This design was run with modified .lib files in place of the original ASAP7 PDK's. Gate delays, capacitances and power were changed (see the excerpt below), so these are not the results of the original ASAP7. The PDK's .lef, .gds and wire RC files are unchanged.

## config.mk

```make
export PLATFORM = asap7
export DESIGN_NAME = operand_entry_fsm_flat
export DESIGN_NICKNAME = d
export VERILOG_FILES = /design/src/rtl/operand_entry_fsm_if.sv /design/src/rtl/operand_entry_fsm.sv /design/src/flat_wrapper.sv
export SDC_FILE = /design/constraint.sdc
export NUM_CORES = 1
export LEC_CHECK = 0
export BUFFER_PORTS_ARGS = -buffer_cell BUFx4_ASAP7_75t_R
export CORE_ASPECT_RATIO = 0.7
export CORE_MARGIN = 2
export CORE_UTILIZATION = 45
export CORNER = TC
export CTS_BUF_LIST = BUFx16f_ASAP7_75t_R
export CTS_CLUSTER_DIAMETER = 40
export DETAILED_ROUTE_END_ITERATION = 8
export GPL_TIMING_DRIVEN = 0
export SYNTH_ARGS = -nofsm -noshare
export SYNTH_HDL_FRONTEND = slang
export SYNTH_SLANG_ARGS = --single-unit
export TC_NLDM_LIB_FILES = /design/modified/asap7sc7p5t_AO_RVT_TT_nldm_211120.lib /design/modified/asap7sc7p5t_INVBUF_RVT_TT_nldm_220122.lib /design/modified/asap7sc7p5t_OA_RVT_TT_nldm_211120.lib /design/modified/asap7sc7p5t_SIMPLE_RVT_TT_nldm_211120.lib /design/modified/asap7sc7p5t_SEQ_RVT_TT_nldm_220123.lib
```

## constraint.sdc

```tcl
# times in ps, capacitances in fF
create_clock -name clk -period 800 [get_ports clk]
set_input_delay 80 -clock clk [delete_from_list [all_inputs] [get_ports clk]]
set_output_delay 80 -clock clk [all_outputs]
set_load 1 [all_outputs]
```

## src/rtl/operand_entry_fsm_if.sv

```systemverilog
// Bundle of raw board inputs and committed adder operands for the entry stage.
// master = entry FSM side, slave = board/display side.
interface operand_entry_fsm_if #(
  parameter int WIDTH = 4
);
  logic [WIDTH-1:0] sw;
  logic             sw_cin;
  logic             key_next_n;
  logic             key_clear_n;
  logic [WIDTH-1:0] a;
  logic [WIDTH-1:0] b;
  logic             cin;
  logic             operands_valid;
  logic [1:0]       state;
  logic [WIDTH-1:0] preview;

  modport master (
    input  sw, sw_cin, key_next_n, key_clear_n,
    output a, b, cin, operands_valid, state, preview
  );

  modport slave (
    output sw, sw_cin, key_next_n, key_clear_n,
    input  a, b, cin, operands_valid, state, preview
  );
endinterface

```

## src/rtl/operand_entry_fsm.sv

```systemverilog
// Operand entry stage for the 4-bit adder: synchronises switches, debounces two
// active-low keys and steps LOAD_A -> LOAD_B -> READY on each accepted press.
module operand_entry_fsm #(
  parameter int WIDTH           = 4,
  parameter int DEBOUNCE_CYCLES = 500000
) (
  input  logic                clk,
  input  logic                rst_n,
  operand_entry_fsm_if.master bus
);

  localparam int NKEYS     = 2;
  localparam int KEY_NEXT  = 0;
  localparam int KEY_CLEAR = 1;
  localparam int CNT_W     = $clog2(DEBOUNCE_CYCLES);
  localparam logic [CNT_W-1:0] CNT_MAX = CNT_W'(DEBOUNCE_CYCLES - 1);

  typedef enum logic [1:0] {
    ST_LOAD_A = 2'b00,
    ST_LOAD_B = 2'b01,
    ST_READY  = 2'b10
  } state_t;

  // Switch synchronisers; the second stage doubles as the display preview.
  logic [WIDTH-1:0] sw_meta_reg;
  logic [WIDTH-1:0] sw_sync_reg;
  logic             cin_meta_reg;
  logic             cin_sync_reg;

  always_ff @(posedge clk or negedge rst_n) begin
    if (!rst_n) begin
      sw_meta_reg  <= '0;
      sw_sync_reg  <= '0;
      cin_meta_reg <= 1'b0;
      cin_sync_reg <= 1'b0;
    end else begin
      sw_meta_reg  <= bus.sw;
      sw_sync_reg  <= sw_meta_reg;
      cin_meta_reg <= bus.sw_cin;
      cin_sync_reg <= cin_meta_reg;
    end
  end

  logic [NKEYS-1:0] key_raw;
  logic [NKEYS-1:0] key_press;

  assign key_raw = {bus.key_clear_n, bus.key_next_n};

  genvar gi;
  generate
    for (gi = 0; gi < NKEYS; gi++) begin : g_key
      logic             meta_reg;
      logic             sync_reg;
      logic             db_reg;
      logic             db_d_reg;
      logic             press_reg;
      logic [CNT_W-1:0] cnt_reg;

      // Any return to the accepted level restarts the count, so only a level
      // held for DEBOUNCE_CYCLES consecutive cycles is taken.
      always_ff @(posedge clk or negedge rst_n) begin
        if (!rst_n) begin
          meta_reg  <= 1'b1;
          sync_reg  <= 1'b1;
          db_reg    <= 1'b1;
          db_d_reg  <= 1'b1;
          press_reg <= 1'b0;
          cnt_reg   <= '0;
        end else begin
          meta_reg <= key_raw[gi];
          sync_reg <= meta_reg;
          if (sync_reg == db_reg) begin
            cnt_reg <= '0;
          end else if (cnt_reg == CNT_MAX) begin
            db_reg  <= sync_reg;
            cnt_reg <= '0;
          end else begin
            cnt_reg <= cnt_reg + 1'b1;
          end
          db_d_reg  <= db_reg;
          press_reg <= db_d_reg & ~db_reg;
        end
      end

      assign key_press[gi] = press_reg;
    end
  endgenerate

  state_t           state_reg, state_next;
  logic [WIDTH-1:0] a_reg, a_next;
  logic [WIDTH-1:0] b_reg, b_next;
  logic             cin_reg, cin_next;
  logic             valid_reg, valid_next;

  always_ff @(posedge clk or negedge rst_n) begin
    if (!rst_n) begin
      state_reg <= ST_LOAD_A;
      a_reg     <= '0;
      b_reg     <= '0;
      cin_reg   <= 1'b0;
      valid_reg <= 1'b0;
    end else begin
      state_reg <= state_next;
      a_reg     <= a_next;
      b_reg     <= b_next;
      cin_reg   <= cin_next;
      valid_reg <= valid_next;
    end
  end

  // Clear is tested first so a coincident next press is dropped.
  always_comb begin
    state_next = state_reg;
    a_next     = a_reg;
    b_next     = b_reg;
    cin_next   = cin_reg;
    valid_next = valid_reg;
    if (key_press[KEY_CLEAR]) begin
      state_next = ST_LOAD_A;
      a_next     = '0;
      b_next     = '0;
      cin_next   = 1'b0;
      valid_next = 1'b0;
    end else if (key_press[KEY_NEXT]) begin
      case (state_reg)
        ST_LOAD_A: begin
          a_next     = sw_sync_reg;
          state_next = ST_LOAD_B;
        end
        ST_LOAD_B: begin
          b_next     = sw_sync_reg;
          cin_next   = cin_sync_reg;
          valid_next = 1'b1;
          state_next = ST_READY;
        end
        ST_READY: begin
          valid_next = 1'b0;
          state_next = ST_LOAD_A;
        end
        default: begin
          valid_next = 1'b0;
          state_next = ST_LOAD_A;
        end
      endcase
    end
  end

  assign bus.a              = a_reg;
  assign bus.b              = b_reg;
  assign bus.cin            = cin_reg;
  assign bus.operands_valid = valid_reg;
  assign bus.state          = state_reg;
  assign bus.preview        = sw_sync_reg;

endmodule

```

## src/flat_wrapper.sv

```systemverilog
// flat-port wrapper written by rule: the top's interface ports become plain ports
module operand_entry_fsm_flat 
#(
  parameter int WIDTH           = 4,
  parameter int DEBOUNCE_CYCLES = 500000
)
  (clk, rst_n, bus_sw, bus_sw_cin, bus_key_next_n, bus_key_clear_n, bus_a, bus_b, bus_cin, bus_operands_valid, bus_state, bus_preview);
  operand_entry_fsm_if #(.WIDTH(WIDTH)) bus_i ();
  input  logic clk;
  input  logic rst_n;
  input wire logic [$bits(bus_i.sw)-1:0] bus_sw;
  input wire logic [$bits(bus_i.sw_cin)-1:0] bus_sw_cin;
  input wire logic [$bits(bus_i.key_next_n)-1:0] bus_key_next_n;
  input wire logic [$bits(bus_i.key_clear_n)-1:0] bus_key_clear_n;
  output wire logic [$bits(bus_i.a)-1:0] bus_a;
  output wire logic [$bits(bus_i.b)-1:0] bus_b;
  output wire logic [$bits(bus_i.cin)-1:0] bus_cin;
  output wire logic [$bits(bus_i.operands_valid)-1:0] bus_operands_valid;
  output wire logic [$bits(bus_i.state)-1:0] bus_state;
  output wire logic [$bits(bus_i.preview)-1:0] bus_preview;
  assign bus_i.sw = bus_sw;
  assign bus_i.sw_cin = bus_sw_cin;
  assign bus_i.key_next_n = bus_key_next_n;
  assign bus_i.key_clear_n = bus_key_clear_n;
  assign bus_a = bus_i.a;
  assign bus_b = bus_i.b;
  assign bus_cin = bus_i.cin;
  assign bus_operands_valid = bus_i.operands_valid;
  assign bus_state = bus_i.state;
  assign bus_preview = bus_i.preview;
  operand_entry_fsm #(.WIDTH(WIDTH), .DEBOUNCE_CYCLES(DEBOUNCE_CYCLES)) u_core (.clk(clk), .rst_n(rst_n), .bus(bus_i));
endmodule
```

## asap7_excerpts/config.mk

```make
# From asap7/config.mk (excerpt)
# The design's config.mk overrides what is set with ?=.
export DONT_USE_CELLS          = *x1p*_ASAP7* *xp*_ASAP7*
export DONT_USE_CELLS          += SDF* ICG*
export MIN_ROUTING_LAYER       ?= M2
export MIN_CLK_ROUTING_LAYER   ?= M4
export MAX_ROUTING_LAYER       ?= M7
```

## asap7_excerpts/tech.lef

```lef
# From asap7/lef/asap7_tech_1x_201209.lef (excerpt)
LAYER M2
  TYPE ROUTING ;
  DIRECTION HORIZONTAL ;
  WIDTH 0.018 ;
  PITCH 0.045 0.036 ;
END M2
LAYER M3
  TYPE ROUTING ;
  DIRECTION VERTICAL ;
  PITCH 0.036 ;
  WIDTH 0.018 ;
END M3
LAYER M4
  TYPE ROUTING ;
  DIRECTION HORIZONTAL ;
  PITCH 0.048 ;
  WIDTH 0.024 ;
END M4
LAYER M5
  TYPE ROUTING ;
  DIRECTION VERTICAL ;
  PITCH 0.048 ;
  WIDTH 0.024 ;
END M5
LAYER M6
  TYPE ROUTING ;
  DIRECTION HORIZONTAL ;
  PITCH 0.064 ;
  WIDTH 0.032 ;
END M6
LAYER M7
  TYPE ROUTING ;
  DIRECTION VERTICAL ;
  PITCH 0.064 ;
  WIDTH 0.032 ;
  TYPE ROUTING ;
  DIRECTION VERTICAL ;
END M7
# From asap7/lef/asap7sc7p5t_28_R_1x_220121a.lef (excerpt)
SITE asap7sc7p5t
  CLASS CORE ;
  SIZE 0.054 BY 0.270 ;
END asap7sc7p5t
```

## asap7_excerpts/setRC.tcl

```tcl
# From asap7/setRC.tcl (excerpt)
# Resistance in kohm and capacitance in fF, per um of wire. Final timing uses extracted values instead.
set_layer_rc -layer M2 -resistance 4.62311E-02 -capacitance 1.84542E-01
set_layer_rc -layer M3 -resistance 3.63251E-02 -capacitance 1.53955E-01
set_layer_rc -layer M4 -resistance 2.03083E-02 -capacitance 1.89434E-01
set_layer_rc -layer M5 -resistance 1.93005E-02 -capacitance 1.71593E-01
set_layer_rc -layer M6 -resistance 1.18619E-02 -capacitance 1.76146E-01
set_layer_rc -layer M7 -resistance 1.25311E-02 -capacitance 1.47030E-01
set_wire_rc -signal -resistance 3.23151E-02 -capacitance 1.73323E-01
set_wire_rc -clock -resistance 5.13971E-02 -capacitance 1.44549E-01
```

## asap7_excerpts/modified/cells.lib

```liberty
/* Modified .lib (not the original ASAP7 values) */
/* An excerpt, not the whole library; the values are the modified ones that the flow read. Cells:
   for some kinds of gate, the type with the most total area after synthesis of run 1. It also
   covers part of the worst setup path after synthesis of run 1. Some of that path's arcs have their
   delay table, with only the index points near the path's slews and loads. Further tables are
   examples, with their first few index points only. All files have the units and conditions of the
   first. Other cells, attributes and tables are omitted. */
/* /design/modified/asap7sc7p5t_AO_RVT_TT_nldm_211120.lib (modified) */
library (asap7sc7p5t_AO_RVT_TT_nldm_211120) {
  delay_model : table_lookup;
  capacitive_load_unit (1,ff);
  leakage_power_unit : "1pW";
  time_unit : "1ps";
  voltage_unit : "1V";
  nom_voltage : 0.7;
  lu_table_template (delay_template_7x7_x1) {
    variable_1 : input_net_transition;
    variable_2 : total_output_net_capacitance;
  }
  cell (AO21x1_ASAP7_75t_R) {
    area : 0.08748;
    leakage_power () {
      value : 60.6665;
    }
    pin (Y) {
      direction : output;
      function : "(A1 * A2) + (B)";
      timing () {
        related_pin : "A1";
        timing_sense : positive_unate;
        timing_type : combinational;
        cell_rise (delay_template_7x7_x1) {
          index_1 ("5, 10");
          index_2 ("0.72, 1.44, 2.88");
          values ( \
            "20.8673, 24.9631, 32.4054", \
            "22.2539, 26.3476, 33.7832" \
          );
        }
      }
    }
    pin (A1) {
      direction : input;
      capacitance : 0.656109;
    }
    pin (A2) {
      direction : input;
      capacitance : 0.672624;
    }
    pin (B) {
      direction : input;
      capacitance : 0.67347;
    }
  }
}
/* /design/modified/asap7sc7p5t_INVBUF_RVT_TT_nldm_220122.lib (modified) */
library (asap7sc7p5t_INVBUF_RVT_TT_nldm_211120) {
  lu_table_template (delay_template_7x7_x1) {
    variable_1 : input_net_transition;
    variable_2 : total_output_net_capacitance;
  }
  cell (BUFx2_ASAP7_75t_R) {
    area : 0.0729;
    leakage_power () {
      value : 57.2989;
    }
    pin (Y) {
      direction : output;
      function : "A";
    }
    pin (A) {
      direction : input;
      capacitance : 0.544965;
    }
  }
  cell (BUFx3_ASAP7_75t_R) {
    area : 0.08748;
    pin (Y) {
      direction : output;
      function : "A";
      timing () {
        related_pin : "A";
        timing_sense : positive_unate;
        timing_type : combinational;
        cell_fall (delay_template_7x7_x1) {
          index_1 ("10, 20");
          index_2 ("2.88, 5.76, 11.52");
          values ( \
            "24.0627, 28.4586, 36.2656", \
            "28.3566, 32.7282, 40.337" \
          );
        }
      }
    }
    pin (A) {
      direction : input;
      capacitance : 0.642182;
    }
  }
  cell (INVx1_ASAP7_75t_R) {
    area : 0.04374;
    leakage_power () {
      value : 40.927;
    }
    pin (Y) {
      direction : output;
      function : "!A";
      timing () {
        related_pin : "A";
        timing_sense : negative_unate;
        timing_type : combinational;
        cell_rise (delay_template_7x7_x1) {
          index_1 ("5, 10");
          index_2 ("0.72, 1.44");
          values ( \
            "7.45972, 10.6286", \
            "9.39531, 12.5452" \
          );
        }
      }
    }
    pin (A) {
      direction : input;
      capacitance : 0.60133;
    }
  }
}
/* /design/modified/asap7sc7p5t_OA_RVT_TT_nldm_211120.lib (modified) */
library (asap7sc7p5t_OA_RVT_TT_nldm_211120) {
  lu_table_template (delay_template_7x7_x1) {
    variable_1 : input_net_transition;
    variable_2 : total_output_net_capacitance;
  }
  cell (OAI21x1_ASAP7_75t_R) {
    area : 0.11664;
    leakage_power () {
      value : 102.262;
    }
    pin (Y) {
      direction : output;
      function : "(!A1 * !A2) + (!B)";
      timing () {
        related_pin : "A2";
        timing_sense : negative_unate;
        timing_type : combinational;
        cell_rise (delay_template_7x7_x1) {
          index_1 ("20, 40");
          index_2 ("0.72, 1.44");
          values ( \
            "29.4493, 35.7941", \
            "36.9635, 44.5368" \
          );
        }
      }
    }
    pin (A1) {
      direction : input;
      capacitance : 1.02341;
    }
    pin (A2) {
      direction : input;
      capacitance : 0.876297;
    }
    pin (B) {
      direction : input;
      capacitance : 1.15063;
    }
  }
}
/* /design/modified/asap7sc7p5t_SIMPLE_RVT_TT_nldm_211120.lib (modified) */
library (asap7sc7p5t_SIMPLE_RVT_TT_nldm_211120) {
  lu_table_template (delay_template_7x7_x1) {
    variable_1 : input_net_transition;
    variable_2 : total_output_net_capacitance;
  }
  power_lut_template (power_template_7x7_x1) {
    variable_1 : input_transition_time;
    variable_2 : total_output_net_capacitance;
  }
  cell (AND3x1_ASAP7_75t_R) {
    area : 0.08748;
    leakage_power () {
      value : 47.3572;
    }
    pin (Y) {
      direction : output;
      function : "(A * B * C)";
      internal_power () {
        related_pin : "C";
        rise_power (power_template_7x7_x1) {
          index_1 ("5, 10");
          index_2 ("0.72, 1.44");
          values ( \
            "0.103842, 0.108372", \
            "0.100427, 0.104749" \
          );
        }
      }
    }
    pin (A) {
      direction : input;
      capacitance : 0.748989;
    }
    pin (B) {
      direction : input;
      capacitance : 0.702329;
    }
    pin (C) {
      direction : input;
      capacitance : 0.701408;
    }
  }
  cell (AND3x2_ASAP7_75t_R) {
    area : 0.10206;
    pin (Y) {
      direction : output;
      function : "(A * B * C)";
      timing () {
        related_pin : "B";
        timing_sense : positive_unate;
        timing_type : combinational;
        cell_rise (delay_template_7x7_x1) {
          index_1 ("40, 80");
          index_2 ("1.44, 2.88, 5.76");
          values ( \
            "55.4667, 62.027, 72.9061", \
            "66.2327, 73.0523, 84.1814" \
          );
        }
      }
    }
    pin (A) {
      direction : input;
      capacitance : 0.749882;
    }
    pin (B) {
      direction : input;
      capacitance : 0.699522;
    }
    pin (C) {
      direction : input;
      capacitance : 0.741825;
    }
  }
  cell (NAND2x1_ASAP7_75t_R) {
    area : 0.08748;
    leakage_power () {
      value : 74.8131;
    }
    pin (Y) {
      direction : output;
      function : "(!A) + (!B)";
      timing () {
        related_pin : "A";
        timing_sense : negative_unate;
        timing_type : combinational;
        cell_rise (delay_template_7x7_x1) {
          index_1 ("5, 10, 20");
          index_2 ("0.72, 1.44, 2.88");
          values ( \
            "10.9997, 14.1418, 20.2702", \
            "12.818, 16.0632, 22.1712", \
            "16.6957, 19.8798, 26.0634" \
          );
        }
      }
      internal_power () {
        related_pin : "B";
        rise_power (power_template_7x7_x1) {
          index_1 ("5, 10, 20");
          index_2 ("0.72, 1.44, 2.88");
          values ( \
            "0.352889, 0.366927, 0.378296", \
            "0.339006, 0.350004, 0.362726", \
            "0.325272, 0.333641, 0.346317" \
          );
        }
      }
    }
    pin (A) {
      direction : input;
      capacitance : 1.24763;
    }
    pin (B) {
      direction : input;
      capacitance : 1.24782;
    }
  }
  cell (NOR2x1_ASAP7_75t_R) {
    area : 0.08748;
    leakage_power () {
      value : 36.9283;
    }
    pin (Y) {
      direction : output;
      function : "(!A * !B)";
      timing () {
        related_pin : "A";
        timing_sense : negative_unate;
        timing_type : combinational;
        cell_rise (delay_template_7x7_x1) {
          index_1 ("5, 10, 20");
          index_2 ("0.72, 1.44");
          values ( \
            "14.434, 18.7974", \
            "16.7724, 21.1703", \
            "20.4852, 25.3788" \
          );
        }
      }
    }
    pin (A) {
      direction : input;
      capacitance : 0.991346;
    }
    pin (B) {
      direction : input;
      capacitance : 1.00701;
    }
  }
  cell (OR3x2_ASAP7_75t_R) {
    area : 0.10206;
    pin (Y) {
      direction : output;
      function : "(A) + (B) + (C)";
      timing () {
        related_pin : "C";
        timing_sense : positive_unate;
        timing_type : combinational;
        cell_fall (delay_template_7x7_x1) {
          index_1 ("10, 20, 40, 80");
          index_2 ("1.44, 2.88, 5.76");
          values ( \
            "41.241, 45.9676, 53.4869", \
            "43.5385, 48.2775, 55.8348", \
            "47.9727, 52.7016, 60.241", \
            "54.8969, 59.7544, 67.537" \
          );
        }
      }
    }
    pin (A) {
      direction : input;
      capacitance : 0.561887;
    }
    pin (B) {
      direction : input;
      capacitance : 0.523556;
    }
    pin (C) {
      direction : input;
      capacitance : 0.551447;
    }
  }
  cell (OR4x1_ASAP7_75t_R) {
    area : 0.10206;
    leakage_power () {
      value : 62.1788;
    }
    pin (Y) {
      direction : output;
      function : "(A) + (B) + (C) + (D)";
    }
    pin (A) {
      direction : input;
      capacitance : 0.566366;
    }
    pin (B) {
      direction : input;
      capacitance : 0.524262;
    }
    pin (C) {
      direction : input;
      capacitance : 0.520388;
    }
    pin (D) {
      direction : input;
      capacitance : 0.53887;
    }
  }
  cell (TIEHIx1_ASAP7_75t_R) {
    area : 0.04374;
    leakage_power () {
      value : 0.5261;
    }
    pin (H) {
      direction : output;
      function : "1";
    }
  }
  cell (XOR2x2_ASAP7_75t_R) {
    area : 0.16038;
    leakage_power () {
      value : 105.29;
    }
    pin (Y) {
      direction : output;
      function : "(A * !B) + (!A * B)";
      timing () {
        related_pin : "A";
        timing_sense : positive_unate;
        timing_type : combinational;
        when : "!B";
        cell_rise (delay_template_7x7_x1) {
          index_1 ("5, 10");
          index_2 ("1.44, 2.88");
          values ( \
            "23.9652, 28.0296", \
            "25.2202, 29.2818" \
          );
        }
      }
    }
    pin (A) {
      direction : input;
      capacitance : 0.884004;
    }
    pin (B) {
      direction : input;
      capacitance : 0.93315;
    }
  }
}
/* /design/modified/asap7sc7p5t_SEQ_RVT_TT_nldm_220123.lib (modified) */
library (asap7sc7p5t_SEQ_RVT_TT_nldm_220123) {
  lu_table_template (delay_template_7x7) {
    variable_1 : input_net_transition;
    variable_2 : total_output_net_capacitance;
  }
  power_lut_template (passive_power_template_7x1) {
    variable_1 : input_transition_time;
  }
  cell (DFFASRHQNx1_ASAP7_75t_R) {
    area : 0.37908;
    leakage_power () {
      value : 170.247;
    }
    pin (QN) {
      direction : output;
      function : "IQN";
      timing () {
        related_pin : "CLK";
        timing_sense : non_unate;
        timing_type : rising_edge;
        cell_fall (delay_template_7x7) {
          index_1 ("5, 10");
          index_2 ("1.44, 2.88, 5.76");
          values ( \
            "74.9916, 86.7088, 104.032", \
            "77.2167, 88.9396, 106.263" \
          );
        }
      }
    }
    pin (CLK) {
      direction : input;
      capacitance : 0.546221;
      internal_power () {
        when : "(!D * !RESETN * !SETN * !QN)";
        rise_power (passive_power_template_7x1) {
          index_1 ("5, 10");
          values ( \
            "0.411202, 0.406726" \
          );
        }
      }
    }
    pin (D) {
      direction : input;
      capacitance : 0.662781;
    }
    pin (RESETN) {
      direction : input;
      capacitance : 0.872952;
    }
    pin (SETN) {
      direction : input;
      capacitance : 1.27375;
    }
    ff (IQN,IQNN) {
      clear : "!SETN";
      clocked_on : "CLK";
      next_state : "!D";
      preset : "!RESETN";
    }
  }
}
```

Results with the modified .lib:
==> The excerpt's cells in the synthesized netlist of run 1 <==
{ "synth_cell_usage": {"columns": ["cell", "n", "area_um2"], "rows": [
  ["DFFASRHQNx1", 70, 26.536],
  ["NAND2x1", 30, 2.624],
  ["AND3x1", 28, 2.449],
  ["INVx1", 39, 1.706],
  ["OAI21x1", 11, 1.283],
  ["XOR2x2", 8, 1.283],
  ["BUFx2", 16, 1.166],
  ["OR4x1", 11, 1.123],
  ["AO21x1", 2, 0.175],
  ["NOR2x1", 2, 0.175],
  ["AND3x2", 1, 0.102],
  ["OR3x2", 1, 0.102],
  ["BUFx3", 1, 0.087],
  ["TIEHIx1", 1, 0.044],
  ["other types (7)", 58, 5.890],
  ["total", 279, 44.746]
]} }

==> Worst setup path after synthesis of run 1, arc by arc <==
No wires, ideal clock.
{ "synth_launch": {"kind": "reg-to-reg", "launch_clk_at_ps": 0.0} }
{ "synth_arcs": {"columns": ["cell", "arc", "edge_in_out", "in_slew_ps", "load_cap_fF", "cell_delay_ps", "out_arrival_ps"], "rows": [
  ["DFFASRHQNx1", "CLK -> QN", "rise -> fall", 0.0, 3.41, 87.6, 87.6],
  ["OR5x1", "E -> Y", "fall -> fall", 53.5, 0.64, 60.2, 147.8],
  ["BUFx3", "A -> Y", "fall -> fall", 18.1, 4.38, 29.8, 177.6],
  ["OR5x1", "C -> Y", "fall -> fall", 17.1, 2.98, 65.9, 243.5],
  ["OR3x2", "C -> Y", "fall -> fall", 37.5, 3.01, 52.5, 296.0],
  ["OAI21x1", "A2 -> Y", "fall -> rise", 23.4, 0.70, 30.5, 326.6],
  ["AND3x2", "B -> Y", "rise -> rise", 49.3, 0.66, 54.4, 380.9]
]} }
{ "synth_capture": {"arrival_time_ps": 380.9, "required_ps": 765.0, "path_slack_ps": 384.1} }

Results with the modified .lib:
==> results.json, run 1 <==
{
  "status": "finished, final reports clean",
  "path_class": "register to register",
  "synth_area_sq_um": 44.7,
  "routed_wl_um": 702,
  "syn_avg_cell_area_sq_um": 0.160,
  "drv_slew": 0,
  "cp_max_fo": 7,
  "drive_above_1_share_pct": 26.6,
  "ys_types": 21,
  "grt_max_degree": 71,
  "design_area_sq_um": 55.2,
  "clock_path_buffers": 2,
  "num_io_pins": 25,
  "preCtsSetupSlack_ps": 370,
  "ir_drop_mv": 1.65,
  "crit_path_end_kind": "register",
  "cts_made_buffers": 9,
  "p_clk_share_pct": 59.5,
  "crit_path_top_delay_cell": "DFFASRHQNx1",
  "clock-sinks": 70,
  "fillers": 512,
  "post-route-period-util_pct": 53.5,
  "fmax_mhz": 2340,
  "pwr-share-comb_pct": 4.3,
  "nNetsFinal": 392,
  "critical_path_buf_inv_count": 1,
  "drt_iter0_drc": 87,
  "largest_register_ffs": 38,
  "hold_start": "bus_key_clear_n",
  "ant_nets": 0,
  "max_stage_delay_ps": 95,
  "m4_length_um": 66,
  "postCtsHoldBufs": 0,
  "insertion_delay_ps": 56,
  "syn_to_final_growth_pct": 23.3,
  "arrival_ps": 458,
  "cts_resized": 0,
  "dp.cells": 432,
  "yosysSeqAreaShare_pct": 59.3,
  "max_slew_margin_pct": 22.7,
  "drc": 0,
  "grt-ovfl-total": 0,
  "async_flop_share_pct": 100,
  "swShare_pct": 20.0,
  "core_area_sq_um": 95.8,
  "ys_ff_latch": 70,
  "ys_warn_count": 1,
  "critPathLaunchType": "register",
  "die_x_um": 15.9,
  "regToRegStartpoint": "u_core.g_key[1].cnt_reg[0]",
  "gp_congestion": 0.548,
  "post-cts-setup-buffers": 0,
  "crit_chain": "OR5x1 -> BUFx3 -> OR5x1 -> OR3x2 -> OAI21x1 -> AND3x2",
  "die_area_sq_um": 196,
  "synth_ff_type": "DFFASRHQNx1",
  "grt_pass1_vias": 2362,
  "clockRootBuffer": "BUFx16f",
  "port_buffers": 24,
  "routedLengthm2_um": 338,
  "fin_ws_ps": 372,
  "setup_tns_ps": 0,
  "crit_top_cell": "OR5x1",
  "final_cell_mix": "DFFASRHQNx1 (70), TIEHIx1 (70), INVx1 (42)",
  "initial_core_util_pct": 46.7,
  "fin_util_pct": 57.6,
  "hp-class": "input port to register",
  "max-cap-violations": 0,
  "crit_start": "u_core.g_key[1].cnt_reg[0]",
  "p_int_uw": 221,
  "via_count": 2670,
  "period_needed_ps": 428,
  "wl_per_cell_um": 1.57,
  "final-setup-viol-count": 0,
  "p_sw_uw": 55.4,
  "firstDrtPassIters": 3,
  "tightest_slew_ps": 247,
  "crit_required_ps": 830,
  "powerDensity_nw_per_um2": 5020,
  "fin_cells": 447,
  "postPlaceCellArea_sq_um": 52.0,
  "fp-row-count": 30,
  "routed_via_density": 5.97,
  "place_hpwl_um": 500,
  "syn_inst": 279,
  "grt_usage_pct": 4.52,
  "cts_tree": "built",
  "die_h_um": 12.3,
  "h-tree-depth": 3,
  "grt_pass1_wl_um": 1120,
  "p_leak_nw": 23.0,
  "grt_setup_unrepaired": "false",
  "pwr-share-seq_pct": 36.2,
  "finalHoldViolCount": 0,
  "fin_skew_ps": 3.88,
  "wl_m3_um": 282,
  "clkTransAtPathRegs_ps": 12,
  "cpLargestDelayFamily": "simple AND/OR/NAND/NOR gates",
  "antenna_cells": 0
}
[power by group through the flow]
stage / Combinational [mW] / Clock, mW / Sequential, mW
global placement: 0.0118 / 0 / 0.102
floorplan: 0.00677 / 0 / 0.102
global route: 0.0125 / 0.170 / 0.100
CTS: 0.0119 / 0.167 / 0.100
finish: 0.0118 / 0.165 / 0.100
detailed placement: 0.0119 / 0 / 0.102
[synth_stat cells, types with 8 or more instances]
master,count,area [sq um]
OR2x2,10,0.875
XOR2x2,8,1.28
OR4x1,11,1.12
NAND2x1,30,2.62
OAI21x1,11,1.28
BUFx2,16,1.17
OR3x1,11,0.962
DFFASRHQNx1,70,26.5
OA211x2,10,1.17
AND3x1,28,2.45
AND2x2,14,1.22
INVx1,39,1.71
[metrics by stage]
stage / hold WS, ps / power (mW)
after CTS: 31.0 / 0.279
after global routing: 29.7 / 0.283
after global placement: 60.6 / 0.114
after floorplan: 45.6 / 0.109
final: 33.3 / 0.277
after detailed placement: 60.5 / 0.114
[worst paths after layout]
kind / endpoint / slack [ps] / cells after the start
max: u_core.g_key[1].cnt_reg[18] / 372 / 6
min reg2reg: u_core.bus.preview[2] / 58 / 1
min in group asynchronous: u_core.bus.a[3] / 51 / 1
min: u_core.g_key[1].meta_reg / 33 / 1
max reg2reg: u_core.g_key[1].cnt_reg[18] / 372 / 6
max in group asynchronous: u_core.g_key[1].meta_reg / 606 / 1
[layer usage]
layer	track usage, %	part of all wire (%)	up-vias
M1	-	-	1039
M2	11.6	48	1508
M3	7.19	40	105
M4	2.21	9.4	18
M5	1.41	2.0	0
M6	0	0	0
M7	0	0	-
[kinds of logic (layout without fill, tap and decap cells)]
logic type / Yosys count / after routing / synth area share (%)
xor+xnor: 12 / 12 / 4.30
flops: 70 / 70 / 59.3
buf+inv: 56 / 95 / 6.61
compound gates: 25 / 25 / 6.32
simple gates: 115 / 115 / 23.4
other cells: 1 / 70 / 0.0978
[worst register-to-register path, stage by stage, from the launching register on]
cell,delay [ps]
DFFASRHQNx1,95
OR5x1,61
BUFx3,31
OR5x1,70
OR3x2,56
OAI21x1,33
AND3x2,55
[area by class of cell]
class	count	area, sq um	share of cell area, %
buffer	17	1.25	2.27
clock buffer	9	2.89	5.23
tie	70	3.06	5.55
multi-input combinational	152	15.2	27.6
sequential	70	26.5	48.1
inverter	39	1.71	3.09
tap	60	1.75	3.17
clock inverter	6	0.321	0.581
timing repair buffer	24	2.45	4.44
Power figures use the tool's default switching activity.
==> inputs of run 2 (changes only) <==
Settings changed: PLACE_DENSITY set to 0.67.
Clock period 800 ps to 354 ps, I/O delays scaled along.
Results with the modified .lib:
==> run 2 against run 1 <==
The run now ends with setup timing unresolved. Combinational power rose to 3.0 times the previous value. Setup slack worse by 400 ps. Wire length up 10%. Via count up 9.4%. Critical path depth down 1. Largest cell class unchanged.
==> results.json, run 2 (synthesis results as in run 1) <==
{
  "ant_nets": 0,
  "largest_register_ffs": 38,
  "clock-sinks": 70,
  "place_hpwl_um": 498,
  "routed_wl_um": 775,
  "p_leak_nw": 26.9,
  "holdPathEnd": "u_core.g_key[1].meta_reg",
  "grt_max_degree": 71,
  "die_area_sq_um": 196,
  "cts_tree": "built",
  "worstRegToRegCells": 5,
  "fp-row-count": 30,
  "regToRegEndpoint": "u_core.g_key[1].cnt_reg[18]",
  "via_count": 2922,
  "grt_setup_unrepaired": "true",
  "whs_path_depth": 2,
  "port_buffers": 24,
  "crit_required_ps": 385,
  "insertion_delay_ps": 57,
  "clock_path_buffers": 2,
  "crit_path_top_delay_cell": "DFFASRHQNx1",
  "arrival_ps": 417,
  "initial_core_util_pct": 46.7,
  "post-route-period-util_pct": 109,
  "drc": 0,
  "nNetsFinal": 440,
  "fin_cells": 495,
  "clkTransAtPathRegs_ps": 13,
  "wl_per_cell_um": 1.57,
  "cp_max_fo": 4,
  "clockRootBuffer": "BUFx16f",
  "syn_to_final_growth_pct": 33.4,
  "fin_skew_ps": 5.11,
  "violations": "setup timing",
  "firstDrtPassIters": 3,
  "powerDensity_nw_per_um2": 10800,
  "max-cap-violations": 0,
  "regToRegStartpoint": "u_core.g_key[1].cnt_reg[10]",
  "drv_slew": 0,
  "preCtsSetupSlack_ps": -75.7,
  "gp_congestion": 0.529,
  "critical_path_buf_inv_count": 0,
  "r2r_slack_ps": -32,
  "path_class": "register to register",
  "dp.cells": 432,
  "period_needed_ps": 386,
  "hp-class": "input port to register",
  "grt_usage_pct": 4.82,
  "status": "complete, but fails checks",
  "die_h_um": 12.3,
  "final-setup-viol-count": 5,
  "critPathLaunchType": "register",
  "max_slew_margin_pct": 22.7,
  "grt_pass1_vias": 2588,
  "ir_drop_mv": 5.43,
  "drt_iter0_drc": 121,
  "crit_path_end_kind": "register",
  "hold_start": "bus_key_clear_n",
  "tightest_slew_ps": 247,
  "cts_made_buffers": 9,
  "routed_via_density": 5.90,
  "crit_chain": "OR5x1 -> OR5x1 -> OR3x2 -> OAI21x1 -> AND3x2",
  "grt_pass1_wl_um": 1220,
  "finalHoldViolCount": 0,
  "grt-ovfl-total": 0,
  "antenna_cells": 0,
  "fillers": 519,
  "h-tree-depth": 3,
  "cpLargestDelayFamily": "simple AND/OR/NAND/NOR gates",
  "die_x_um": 15.9,
  "core_area_sq_um": 95.8,
  "fmax_mhz": 2590,
  "crit_top_cell": "OR5x1",
  "whs_ps": 6.45,
  "num_io_pins": 25,
  "max_stage_delay_ps": 92,
  "drive_above_1_share_pct": 35.2,
  "final_cell_mix": "DFFASRHQNx1 (70), TIEHIx1 (70), BUFx3 (42)",
  "fin_ws_ps": -31.6
}
## run 2: changes by cell type in the layout (fill, tap and decap cells not counted)
cell / before / now
BUFx6f: 0 / 1
BUFx3: 1 / 42
AND2x2: 14 / 10
INVx1: 42 / 40
INVx2: 2 / 0
AND2x4: 0 / 4
BUFx2: 16 / 22
INVx3: 1 / 3
INVx4: 0 / 2
## run 2: timing repair
item                                    CTS  global route
cloned                                    0             0
resized for setup                         7             1
endpoints found under the hold margin     7             0
hold buffers                              7             0
setup buffers                            21            23
pin swaps                                20            16
endpoints found under the setup margin   17            20
## run 2: through the flow
step | cell area, sq um | setup TNS (ps) | power (mW) | utilization [%]
global placement | 52.0 | -489 | 0.258 | 54.3
finish | 59.7 | -57.9 | 0.644 | 62.3
floorplan | 47.8 | -285 | 0.246 | -
detailed placement | 52.0 | -503 | 0.258 | 54.3
global route | 59.7 | -136 | 0.658 | 62.3
CTS | 57.9 | -219 | 0.644 | 60.5
## run 2: final cells by class
| cell class | instances | area [sq um] | share of cell area, % |
|---|---|---|---|
| buffer | 15 | 1.09 | 1.83 |
| clock buffer | 9 | 2.89 | 4.84 |
| clock inverter | 6 | 0.437 | 0.733 |
| inverter | 39 | 1.71 | 2.86 |
| multi-input combinational | 152 | 15.4 | 25.9 |
| sequential | 70 | 26.5 | 44.5 |
| tap | 60 | 1.75 | 2.93 |
| tie | 70 | 3.06 | 5.13 |
| timing repair buffer | 74 | 6.78 | 11.4 |
## run 2: how the worst max path moves through the flow
| stage | cells past startpoint | to | slack, ps | startpoint |
|---|---|---|---|---|
| finish | 5 | u_core.g_key[1].cnt_reg[18] | -32 | u_core.g_key[1].cnt_reg[10] |
| global placement | 6 | u_core.g_key[1].cnt_reg[18] | -75 | u_core.g_key[1].cnt_reg[0] |
| global route | 5 | u_core.g_key[1].cnt_reg[18] | -36 | u_core.g_key[1].cnt_reg[10] |
| detailed placement | 6 | u_core.g_key[1].cnt_reg[18] | -76 | u_core.g_key[1].cnt_reg[0] |
| floorplan | 6 | u_core.g_key[1].cnt_reg[18] | -61 | u_core.g_key[1].cnt_reg[0] |
| CTS | 6 | u_core.g_key[1].cnt_reg[18] | -33 | u_core.g_key[1].cnt_reg[2] |
## run 2: metal layers
metal  share of wire [%]  routed length (um)  GRT usage [%]
M7                     0                   0              0
M6                     0                   0              0
M5                   2.2                  17           1.45
M4                   9.4                  73           2.05
M3                    46                 354           8.46
M2                    42                 329           11.8
## run 2: power by group
| group | internal [mW] | switching [mW] |
|---|---|---|
| Sequential | 0.223 | 0.00226 |
| Clock | 0.271 | 0.111 |
| Combinational | 0.0162 | 0.0194 |
| Total | 0.511 | 0.133 |
